**config.mk**
```make
export PLATFORM = ihp-sg13g2
export DESIGN_NAME = fixed_to_float
export DESIGN_NICKNAME = d
export VERILOG_FILES = /design/src/rtl/fixed_to_float.sv
export SDC_FILE = /design/constraint.sdc
export NUM_CORES = 1
export LEC_CHECK = 0
export ABC_AREA = 1
export BUFFER_PORTS_ARGS = -buffer_cell sg13g2_buf_1
export CORE_ASPECT_RATIO = 0.9
export CORE_MARGIN = 20
export CORE_UTILIZATION = 41
export DETAILED_ROUTE_END_ITERATION = 16
export SYNTH_ARGS = -nofsm -noshare
export SYNTH_HDL_FRONTEND = slang
export SYNTH_SLANG_ARGS = --single-unit
```
**constraint.sdc**
```tcl
create_clock -name clock -period 2.7 [get_ports clock]
set_input_delay 0.135 -clock clock [delete_from_list [all_inputs] [get_ports clock]]
set_output_delay 0.135 -clock clock [all_outputs]
set_load 0.01 [all_outputs]
```
**src/rtl/fixed_to_float.sv**
```systemverilog
// Iterative signed Q1.31 to IEEE-754 single converter for the cosine accelerator back end.
// Normalises one bit per enabled cycle, then rounds to nearest-even and pulses done.
module fixed_to_float #(
  parameter int FRAC_BITS = 31
) (
  input  logic        clock,
  input  logic        aclr_n,
  input  logic        clk_en,
  input  logic        start,
  input  logic [31:0] dataa,
  output logic [31:0] result,
  output logic        done,
  output logic        busy
);

  localparam int MSB = FRAC_BITS - 1;

  typedef enum logic [1:0] {
    IDLE,
    NORM,
    ROUND,
    DONE
  } state_t;

  state_t         state_q;
  state_t         state_d;
  logic           sign_q;
  logic           special_q;
  logic [MSB:0]   mag_q;
  logic [4:0]     k_q;
  logic [31:0]    result_q;
  logic           done_q;

  logic [MSB:0]   abs_mag;
  logic [7:0]     exp_base;
  logic [22:0]    mant;
  logic           guard_bit;
  logic           sticky_bit;
  logic           round_up;
  logic [23:0]    mant_sum;
  logic [7:0]     exp_out;
  logic [31:0]    packed_out;

  // Two's-complement magnitude kept to 31 bits; -1.0 wraps to zero and is caught as special.
  assign abs_mag = dataa[31] ? (~dataa[MSB:0] + 1'b1) : dataa[MSB:0];

  assign exp_base   = 8'd126 - {3'b000, k_q};
  assign mant       = mag_q[MSB-1 -: 23];
  assign guard_bit  = mag_q[MSB-24];
  assign sticky_bit = |mag_q[MSB-25:0];
  assign round_up   = guard_bit & (sticky_bit | mant[0]);
  assign mant_sum   = {1'b0, mant} + {23'd0, round_up};
  assign exp_out    = exp_base + {7'd0, mant_sum[23]};

  always_comb begin
    packed_out = {sign_q, exp_out, mant_sum[22:0]};
    if (special_q)
      packed_out = sign_q ? 32'hBF80_0000 : 32'h0000_0000;
  end

  // Specials still pass through NORM for one cycle so every conversion takes at least two edges.
  always_comb begin
    state_d = state_q;
    case (state_q)
      IDLE:    if (start) state_d = NORM;
      NORM:    if (special_q || mag_q[MSB]) state_d = ROUND;
      ROUND:   state_d = DONE;
      DONE:    state_d = IDLE;
      default: state_d = IDLE;
    endcase
  end

  always_ff @(posedge clock or negedge aclr_n) begin
    if (!aclr_n) begin
      state_q   <= IDLE;
      sign_q    <= 1'b0;
      special_q <= 1'b0;
      mag_q     <= '0;
      k_q       <= 5'd0;
      result_q  <= 32'd0;
      done_q    <= 1'b0;
    end else if (clk_en) begin
      state_q <= state_d;
      done_q  <= (state_q == ROUND);
      case (state_q)
        IDLE: begin
          if (start) begin
            sign_q    <= dataa[31];
            special_q <= (dataa[MSB:0] == '0);
            mag_q     <= abs_mag;
            k_q       <= 5'd0;
          end
        end
        NORM: begin
          if (!special_q && !mag_q[MSB]) begin
            mag_q <= {mag_q[MSB-1:0], 1'b0};
            k_q   <= k_q + 5'd1;
          end
        end
        ROUND:   result_q <= packed_out;
        default: ;
      endcase
    end
  end

  assign result = result_q;
  assign done   = done_q;
  assign busy   = (state_q == NORM) || (state_q == ROUND);

endmodule

```
-- Yosys cells after proc, flatten, opt, wreduce, memory -nomap -nowiden
Index checks and enable logic that the tools add are counted.
- bits in registers: 73
- input bits: 36
- output and inout port bits: 34
- word-level logic and storage cells: 46
- $add $sub $neg: 5
- equal/unequal tests: 6
- multiplexer cells: 12
- bitwise gates (word level): 3
- reductions and logical operators: 13
- operators with widths (cell ; number):
    31-bit 2-to-1 mux ; 3
    32-bit 2-to-1 mux ; 2
    31-bit one-hot mux with 2 select lines ; 1
    31-bit by 1-bit adder with 31-bit output (second input constant) ; 1
    31-bit zero test ; 1
    31-bit inverter ; 1
    23-bit by 1-bit adder with 24-bit output ; 1
    5-bit 2-to-1 mux ; 2
    5-bit one-hot mux with 2 select lines ; 1
    8-bit by 1-bit adder with 8-bit output ; 1
    2-bit one-hot mux with 4 select lines ; 1
    7-bit by 5-bit subtractor with 8-bit output (first input constant) ; 1
    2-bit != test (second input constant) ; 3
    3-bit AND reduction ; 2
    6-bit OR reduction ; 1
    5-bit by 1-bit adder with 5-bit output (second input constant) ; 1
    2-bit == test (second input constant) ; 2
    2-bit 2-to-1 mux ; 2
    4-bit AND reduction ; 1
    2-bit by 1-bit == test with 1-bit output (second input constant) ; 1
    1-bit zero test ; 2
    2-bit zero test ; 1
    1-bit logical OR ; 2
    2-bit AND reduction ; 1
    4 further kinds ; 4

-- Logic depth before layout (Yosys ltp)
Gate-level depths: netlist (run 1).
- word-level depth: 6
- gate-level depth with buffers: 19
- gate-level depth less buffers: 19

-- Worst setup path after synthesis (run 1)
Ideal clock, no wire load.
- path type: reg2reg
- from: reg mag_q[7]
- to: reg result_q[23], in the netlist result[23]
- library setup time: 0.122 ns
- arrival time: 1.890 ns
- required time: 2.578 ns
- path slack: 0.689 ns
- stages on the path, launching flop included: 16
- path buffers: 0
- cells stage by stage: dfrbpq_1 nand2_2 inv_2 nand3_1 nor2_2 nand4_1 nor2_2 nand4_1 nor2_2 nand3_1 nand2b_2 nor4_1 nand2_2 xnor2_1 o21ai_1 nand2_1
- cells in the longest elaborated chain, start to end: 5
- RTL lines (element ; line ; RTL):
    from (decl) ; 29 ; logic [MSB:0] mag_q;
    from (signal assigned) ; 90 ; mag_q <= abs_mag;
    from (signal assigned) ; 96 ; mag_q <= {mag_q[MSB-1:0], 1'b0};
    1-bit OR ; 51 ; assign round_up = guard_bit & (sticky_bit | mant[0]);
    1-bit bitwise AND ; 51 ;
    23-bit by 1-bit adder with 24-bit output * ; 52 ; assign mant_sum = {1'b0, mant} + {23'd0, round_up};
    8-bit by 1-bit adder with 8-bit output * ; 53 ; assign exp_out = exp_base + {7'd0, mant_sum[23]};
    32-bit 2-to-1 mux * ; 57 ; if (special_q)
    to (signal assigned) ; 100 ; ROUND: result_q <= packed_out;
    to (decl) ; 31 ; logic [31:0] result_q;
Mark *: on every way between the ends. The rest lies on a longest branch, timed or not.
A chain may end at the register's enable or synchronous reset.

-- Final worst setup path (run 1)
- from: reg mag_q[7]
- to: reg result_q[27], in the netlist result[27]
The elaborated chain is that of the path after synthesis.

==> results of run 1 <==
[cells by family (layout without fill, tap and decap cells)]
group / count (synthesis) / in the layout / synth area share (%)
buf+inv: 85 / 193 / 7.29
compound gates: 112 / 112 / 14.8
flops: 72 / 72 / 48.9
simple gates: 197 / 197 / 22.9
xor+xnor: 30 / 30 / 6.04
other cells: 1 / 1 / 0.101
[worst max-delay path, delay by kind of cell, from the launching register on]
family / cells / cell delay (ns)
buffers and inverters: 2 / 0.16
flip-flops: 1 / 0.22
AND/OR/NAND/NOR: 16 / 1.83
[timing repair]
item	CTS	global route
setup buffers	0	2
endpoints found under the setup margin	0	5
hold endpoints to repair	0	0
[flip-flops by register name, indices dropped and copies added, names as in the netlist]
name / flops
mag_q: 31
result: 31
k_q: 5
state_q: 2
done: 1
sign_q: 1
special_q: 1
[power by group through the flow]
stage / combinational, mW / clock (mW) / sequential [mW]
2_1_floorplan: 0.588 / 0 / 2.31
3_3_place_gp: 0.918 / 0 / 2.31
3_5_place_dp: 0.936 / 0 / 2.32
4_1_cts: 0.944 / 1.27 / 2.31
5_1_grt: 1.07 / 1.31 / 2.35
6_report: 0.923 / 1.25 / 2.30
[path summary, 6_finish.rpt]
check / startpoint / end / slack, ns / cells after the start
setup reg to reg: mag_q[7] / result[27] / 0.36 / 18
setup / recovery: mag_q[7] / result[27] / 0.36 / 18
max in group asynchronous: aclr_n / mag_q[8] / 1.89 / 4
hold / removal: dataa[0] / mag_q[0] / 0.04 / 3
min in group asynchronous: aclr_n / result[28] / 0.07 / 1
hold reg to reg: result[4] / result[4] / 0.29 / 2
[layout make-up]
cell class | count | area share (%)
sequential | 72 | 41.0
clock buffer | 17 | 8.72
inverter | 63 | 4.07
multi-input combinational | 339 | 36.7
clock inverter | 8 | 0.507
tie | 1 | 0.0844
timing repair buffer | 105 | 8.89
[metal layers]
| layer | up-vias | GRT usage, % | part of all wire [%] |
|---|---|---|---|
| Metal2 | 1565 | 15.5 | 52 |
| Metal1 | 1910 | - | - |
| Metal3 | 55 | 10.8 | 46 |
| Metal4 | 2 | 0 | 2.1 |
| Metal5 | - | 0 | 0 |
[Yosys cell counts]
cell and instances:
a22oi_1 27, and2_1 3, a21o_1 1, buf_1 21, tielo 1, nand3_1 36, nor2b_2 1, nor3_1 8
inv_2 4, nor3_2 3, dfrbpq_1 72, o21ai_1 74, buf_8 1, xor2_1 11, nand2b_1 13, nand2_2 3
nor2_1 34, nand2_1 79, nor4_1 3, inv_1 59, xnor2_1 19, nor2b_1 1, nor2_2 5, a21oi_1 10
nand4_1 5, nand2b_2 2, nand3b_1 1
[per-stage QoR]
step / cells / worst slack, ns / hold WS [ns] / util (%) / total power, mW
final: 605 / 0.363 / 0.0413 / 50.9 / 4.48
after global routing: 605 / 0.0325 / 0.0349 / 50.9 / 4.73
after CTS: 603 / 0.328 / 0.0263 / 50.8 / 4.53
after detailed placement: 578 / 0.278 / 0.280 / 46.1 / 3.26
after global placement: 578 / 0.360 / 0.278 / 46.1 / 3.22
after floorplan: 497 / 0.689 / 0.209 / - / 2.90
==> flow_metrics.tcl, run 1 <==
set metrics [dict create \
    dp.final_hpwl_mm 11.3 \
    sw_frac_of_total_pct 25.0 \
    power_per_cell_area_nw_per_um2 521 \
    vias 3532 \
    syn_avg_cell_area_um2 14.5 \
    drv_fanout 1 \
    cp-end-kind "flip-flop" \
    syn2layout_area_growth_pct 19.1 \
    tapCellCount 0 \
    p_seq_share_pct 51.4 \
    htreeDepth 4 \
    max_stage_delay_ns 0.22 \
    finalSetupViolations 0 \
    clockRootBuffer "buf_8" \
    fillers 986 \
    path_clk_slew_ns 0.03 \
    final_cell_mix "buf_1, nand2_1, o21ai_1" \
    grt_start_max_net_pins 17 \
    final-hold-violation-count 0 \
    grt_setup_unrepaired "false" \
    yosysSeqAreaShare_pct 48.9 \
    comb_power_share_pct 20.6 \
    antenna_cells 0 \
    slew_viol_final 0 \
    ant_nets 0 \
    crit_path_cell_trace "nand2_2, inv_2, nand3_1, nor2_2, nand4_1, nor2_2, nand4_1, buf_2, nor2_2, nand3_1, nand2b_2, nor4_1, nand2_2, nand2_1, nand2b_1, nand3_1, nand2_1, nand2_1" \
    ir_worst_vdd_uv 4190 \
    die_w_um 180 \
    status "finished, violations left" \
    wl_per_cell_um 22.9 \
    track_usage_pct 6.48 \
    wl_metal3_mm 6.32 \
    synthesis.nets 533 \
    hold_path_class "primary input to flip-flop" \
    fin_crit_ns 2.34 \
    cts_resized 0 \
    final_nets 635 \
    design.die.area_um2 29800 \
    drv_cap 0 \
    first_pass_iters 5 \
    wl_metal2_mm 7.25 \
    fmax_mhz 428 \
    final_cell_area_um2 8600 \
    clockBufferDepth 2 \
    p_switching_mw 1.12 \
    arrival_ns 2.51 \
    routed_wl_mm 13.9 \
    crit_slowest_cell "dfrbpq_1" \
    placed_area_um2 7790 \
    die_h_um 166 \
    core_area_um2 16900 \
    initial_core_util_pct 42.7 \
    startpoint_type "flip-flop" \
    p_leak_nw 563 \
    metal4_length_um 292 \
    grt_first_pass_wirelength_mm 22.3 \
    criticalPathCategory "flip-flop to flip-flop" \
    cp_max_fo 6 \
    drive_above_1_share_pct 5.95 \
    route.detailed.drc 0 \
    cts_sinks 72 \
    overflow 0 \
    synth-seq-cells 72 \
    syn_inst 497 \
    tns_ns 0 \
    port_buffers 68 \
    worstMarginPinSlew_ns 0.312 \
    multi_input_area_um2 3160 \
    period_share_pct 86.6 \
    clkLatencyLatePin_ns 0.29 \
    regArea_um2 3530 \
    synth_area_leaders "dfrbpq_1, o21ai_1, nand2_1" \
    first_global_vias 3632 \
    dr.first_iter.drc_count 159 \
    violations "max-fanout violations" \
    rows 32 \
    antenna_found_initial 0 \
    skew_ns 0.0111 \
    io_pins 70 \
    required_ns 2.87 \
    clkPwrFrac_pct 28.0 \
    cts_tree "built" \
    p_int_mw 3.36 \
    routed_via_density 5.84 \
    maxSlewHeadroom_pct 87.6 \
    cts-buffers-inserted 17 \
    synth_top_area_share_pct 48.9 \
    synth_warnings 1 \
    synth_area_um2 7220 \
    yosys.area.top_type "dfrbpq_1" \
    ctsHoldBuffers 0 \
    final_common_cell "buf_1" \
    place_congestion 0.497 \
    synth_cell_types 27 \
]
Note: power is estimated with default switching activity, not from simulation.
==> run 2: changes to the inputs <==
--- a/config.mk
+++ b/config.mk
@@ -9,7 +9,7 @@
 export BUFFER_PORTS_ARGS = -buffer_cell sg13g2_buf_1
 export CORE_ASPECT_RATIO = 0.9
 export CORE_MARGIN = 20
-export CORE_UTILIZATION = 41
+export CORE_UTILIZATION = 35
 export DETAILED_ROUTE_END_ITERATION = 16
 export SYNTH_ARGS = -nofsm -noshare
 export SYNTH_HDL_FRONTEND = slang
==> flow_metrics.tcl, run 2 (synthesis results as in run 1) <==
set metrics [dict create \
    vias 3540 \
    final-hold-violation-count 0 \
    track_usage_pct 5.98 \
    die_h_um 176 \
    finalSetupViolations 0 \
    core_area_um2 19900 \
    cts_tree "built" \
    cts_resized 0 \
    drive_above_1_share_pct 5.97 \
    io_pins 70 \
    power_per_cell_area_nw_per_um2 525 \
    ant_nets 0 \
    slew_viol_final 0 \
    sw_frac_of_total_pct 25.4 \
    htreeDepth 4 \
    tns_ns 0 \
    final_cell_mix "buf_1, nand2_1, o21ai_1" \
    required_ns 2.86 \
    cp-end-kind "flip-flop" \
    grt_setup_unrepaired "false" \
    final_nets 633 \
    cts-buffers-inserted 17 \
    clkLatencyLatePin_ns 0.29 \
    drv_cap 0 \
    p_seq_share_pct 51.0 \
    grt_start_max_net_pins 17 \
    rows 35 \
    startpoint_type "flip-flop" \
    wl_per_cell_um 24.0 \
    cp_max_fo 5 \
    p_int_mw 3.36 \
    cts_setup_buffers 0 \
    skew_ns 0.00604 \
    syn2layout_area_growth_pct 18.9 \
    drv_fanout 1 \
    final_common_cell "buf_1" \
    first_global_vias 3638 \
    wl_metal2_mm 7.66 \
    arrival_ns 2.54 \
    p_leak_nw 754 \
    design.die.area_um2 33700 \
    criticalPathCategory "flip-flop to flip-flop" \
    p_switching_mw 1.14 \
    dp.final_hpwl_mm 11.6 \
    worstMarginPinSlew_ns 0.275 \
    violations "max-fanout violations" \
    overflow 0 \
    status "finished, violations left" \
    comb_power_share_pct 20.8 \
    place_congestion 0.490 \
    routed_wl_mm 14.5 \
    ir_worst_vdd_uv 7260 \
    hold_path_class "primary input to flip-flop" \
    period_share_pct 88.1 \
    clockBufferDepth 2 \
    antenna_found_initial 0 \
    tapCellCount 0 \
    total_power_mw 4.51 \
    clockRootBuffer "buf_8" \
    fin_crit_ns 2.38 \
    metal4_length_um 458 \
    port_buffers 68 \
    route.detailed.drc 0 \
    wl_metal3_mm 6.33 \
    grt_first_pass_wirelength_mm 23.1 \
    crit_top_cell "nor2_2" \
    first_pass_iters 4 \
    path_clk_slew_ns 0.03 \
    dr.first_iter.drc_count 185 \
    cts_sinks 72 \
    ctsHoldBuffers 0 \
    routed_via_density 5.87 \
    max_stage_delay_ns 0.23 \
    die_w_um 191 \
    crit_slowest_cell "nand4_1" \
    antenna_cells 0 \
    maxSlewHeadroom_pct 89.0 \
    crit_path_cell_trace "nand2_2, inv_2, nand3_1, nor2_2, nand4_1, nor2_2, nand4_1, nor2_2, nand3_1, nand2b_2, nor2_2, inv_2, nor2_2, nand4_1, nand2_1, nand3_1, o21ai_1" \
    fmax_mhz 420 \
    clkPwrFrac_pct 28.2 \
    initial_core_util_pct 36.2 \
]
==> run 2: changes by cell type in the layout (fill, tap and decap cells not counted), sizes merged <==
cell	change
buf	-2
==> run 2: per-layer routing <==
layer   global-route usage [%]  up-vias  part of all wire [%]
Metal5                       0        -                 0.042
Metal4                   0.147        4                   3.2
Metal1                       -     1911                     -
Metal2                    15.3     1554                    53
Metal3                    9.23       71                    44
==> run 2: path summary, 6_finish.rpt <==
kind / start / slack (ns) / end / cells after the start
min in group asynchronous: aclr_n / 0.19 / result[28] / 1
worst max-delay path: mag_q[7] / 0.32 / result[20] / 17
worst max register to register: mag_q[7] / 0.32 / result[20] / 17
worst min-delay path: dataa[0] / 0.05 / mag_q[0] / 3
max in group asynchronous: aclr_n / 1.72 / result[0] / 4
worst min register to register: done / 0.29 / done / 2
==> run 2: worst max-delay path: cells and delay by family, from the launching register on <==
family	cells	cell delay [ns]
simple gates	14	1.89
flops	1	0.22
buf+inv	2	0.09
compound gates	1	0.06
==> run 2: layout make-up <==
type / count / area [um2]
Timing Repair Buffer: 103 / 749
Sequential cell: 72 / 3530
Clock inverter: 8 / 43.5
Fill cell: 1244 / 11400
Multi-Input combinational cell: 339 / 3160
Tie cell: 1 / 7.26
Inverter: 63 / 350
Clock buffer: 17 / 749
==> run 2: power groups by stage <==
stage	clock network (mW)	logic (mW)	registers, mW
final	1.27	0.937	2.30
after global routing	1.33	1.08	2.34
after CTS	1.29	0.958	2.30
after detailed placement	0	0.951	2.31
after global placement	0	0.931	2.30
after floorplan	0	0.588	2.31
==> run 2: through the flow <==
stage / hold WS, ns / setup WS [ns] / util (%) / area [um2] / std cells
floorplan: 0.209 / 0.689 / - / 7220 / 497
global route: 0.0564 / 0.0598 / 43.0 / 8580 / 603
global placement: 0.278 / 0.331 / 39.1 / 7790 / 578
finish: 0.0475 / 0.320 / 43.0 / 8580 / 603
CTS: 0.0372 / 0.342 / 43.0 / 8580 / 603
detailed placement: 0.281 / 0.252 / 39.1 / 7790 / 578
==> run 3: changes to the inputs <==
--- a/config.mk
+++ b/config.mk
@@ -7,10 +7,13 @@
 export LEC_CHECK = 0
 export ABC_AREA = 1
 export BUFFER_PORTS_ARGS = -buffer_cell sg13g2_buf_1
+export CELL_PAD_IN_SITES_DETAIL_PLACEMENT = 2
+export CELL_PAD_IN_SITES_GLOBAL_PLACEMENT = 2
 export CORE_ASPECT_RATIO = 0.9
 export CORE_MARGIN = 20
 export CORE_UTILIZATION = 35
 export DETAILED_ROUTE_END_ITERATION = 16
+export PLACE_DENSITY_LB_ADDON = 0.1
 export SYNTH_ARGS = -nofsm -noshare
 export SYNTH_HDL_FRONTEND = slang
 export SYNTH_SLANG_ARGS = --single-unit
==> flow_metrics.tcl, run 3 (synthesis results as in run 1) <==
set metrics [dict create \
    status "finished, violations left" \
    violations "max-fanout violations" \
    period_share_pct 87.0 \
    regArea_um2 3530 \
    cts-buffers-inserted 17 \
    path_clk_slew_ns 0.03 \
    cp-end-kind "flip-flop" \
    grt_start_max_net_pins 17 \
    skew_ns 0.00630 \
    p_leak_nw 738 \
    clkLatencyLatePin_ns 0.30 \
    fin_crit_ns 2.35 \
    rrSetupSlack_ns 0.35 \
    criticalPathCategory "flip-flop to flip-flop" \
    startpoint_type "flip-flop" \
    htreeDepth 4 \
    cp_max_fo 6 \
    die_h_um 176 \
    ctsHoldBuffers 0 \
    grt_setup_unrepaired "false" \
    arrival_ns 2.53 \
    final_cell_mix "buf_1, nand2_1, o21ai_1" \
    ant_nets 0 \
    track_usage_pct 6.95 \
    vias 3599 \
    worstMarginPinSlew_ns 0.286 \
    clockRootBuffer "buf_8" \
    core_area_um2 19900 \
    syn2layout_area_growth_pct 19.2 \
    place_congestion 0.511 \
    cts_sinks 72 \
    final_nets 636 \
    antenna_found_initial 0 \
    rows 35 \
    first_pass_iters 4 \
    drv_cap 0 \
    clockBufferDepth 2 \
    initial_core_util_pct 36.2 \
    grt_first_pass_wirelength_mm 26.4 \
    design.die.area_um2 33700 \
    fmax_mhz 426 \
    fillers 1348 \
    dr.first_iter.drc_count 142 \
    wl_per_cell_um 27.5 \
    finalSetupViolations 0 \
    hold_path_class "primary input to flip-flop" \
    cts_setup_buffers 0 \
    dp.final_hpwl_mm 13.4 \
    slew_viol_final 0 \
    port_buffers 68 \
    antenna_cells 0 \
    multi_input_area_um2 3160 \
    tns_ns 0 \
    holdWs_ns 0.0341 \
    cts_resized 0 \
    final-hold-violation-count 0 \
    cts_tree "built" \
    routed_wl_mm 16.6 \
    required_ns 2.88 \
    io_pins 70 \
    power_per_cell_area_nw_per_um2 529 \
    final_common_cell "buf_1" \
    die_w_um 191 \
    overflow 0 \
    drv_fanout 1 \
    route.detailed.drc 0 \
    tapCellCount 0 \
    routed_via_density 5.94 \
    first_global_vias 4035 \
    ir_worst_vdd_uv 5700 \
    drive_above_1_share_pct 5.94 \
    maxSlewHeadroom_pct 88.6 \
]
## run 3: layout make-up
cell class                      count  share of cell area, %
Clock buffer                       17                   8.71
Clock inverter                      8                  0.506
Inverter                           63                   4.07
Multi-Input combinational cell    339                   36.7
Sequential cell                    72                   41.0
Tie cell                            1                 0.0844
Timing Repair Buffer              106                   8.96
## run 3: per-stage QoR
| stage | power [mW] | area, um2 | instances | utilization [%] | setup slack [ns] |
|---|---|---|---|---|---|
| global placement | 3.27 | 7790 | 579 | 39.1 | 0.296 |
| global route | 4.83 | 8600 | 606 | 43.1 | 0.118 |
| finish | 4.55 | 8600 | 606 | 43.1 | 0.352 |
| CTS | 4.61 | 8590 | 604 | 43.1 | 0.244 |
| floorplan | 2.90 | 7220 | 497 | - | 0.689 |
| detailed placement | 3.31 | 7790 | 579 | 39.1 | 0.189 |
## run 3: critical path: stages (launching register included)
cell and delay (ns):
dfrbpq_1 0.22, nand2_2 0.10, inv_2 0.05, nand3_1 0.16, nor2_2 0.13, nand4_1 0.11, buf_2 0.11, nor2_2 0.08
nand4_1 0.21, nor2_2 0.12, nand3_1 0.15, nand2b_2 0.18, nor4_1 0.16, nand2_2 0.16, nand2b_2 0.06, nand2_1 0.05
o21ai_1 0.11, nand2_1 0.07
## run 3: layer usage
| metal | vias to the layer above | GRT usage (%) | wire, um |
|---|---|---|---|
| Metal1 | 1918 | - | - |
| Metal2 | 1667 | 16.1 | 8430 |
| Metal3 | 14 | 12.1 | 8150 |
| Metal4 | 0 | 0 | 74 |
| Metal5 | - | 0 | 0 |
## run 3: where the power goes
| part | total, mW | internal, mW | switching (mW) |
|---|---|---|---|
| Combinational | 0.958 | 0.374 | 0.585 |
| Sequential | 2.31 | 2.10 | 0.217 |
| Clock | 1.28 | 0.895 | 0.386 |
| Total | 4.55 | 3.36 | 1.19 |
## run 3: worst paths after layout
kind,startpoint,end,depth (start not counted)
max,mag_q[7],result[24],17
min,clk_en,done,2
max reg2reg,mag_q[7],result[24],17
min reg2reg,result[8],result[8],2
max in group asynchronous,aclr_n,mag_q[2],3
min in group asynchronous,aclr_n,mag_q[25],1
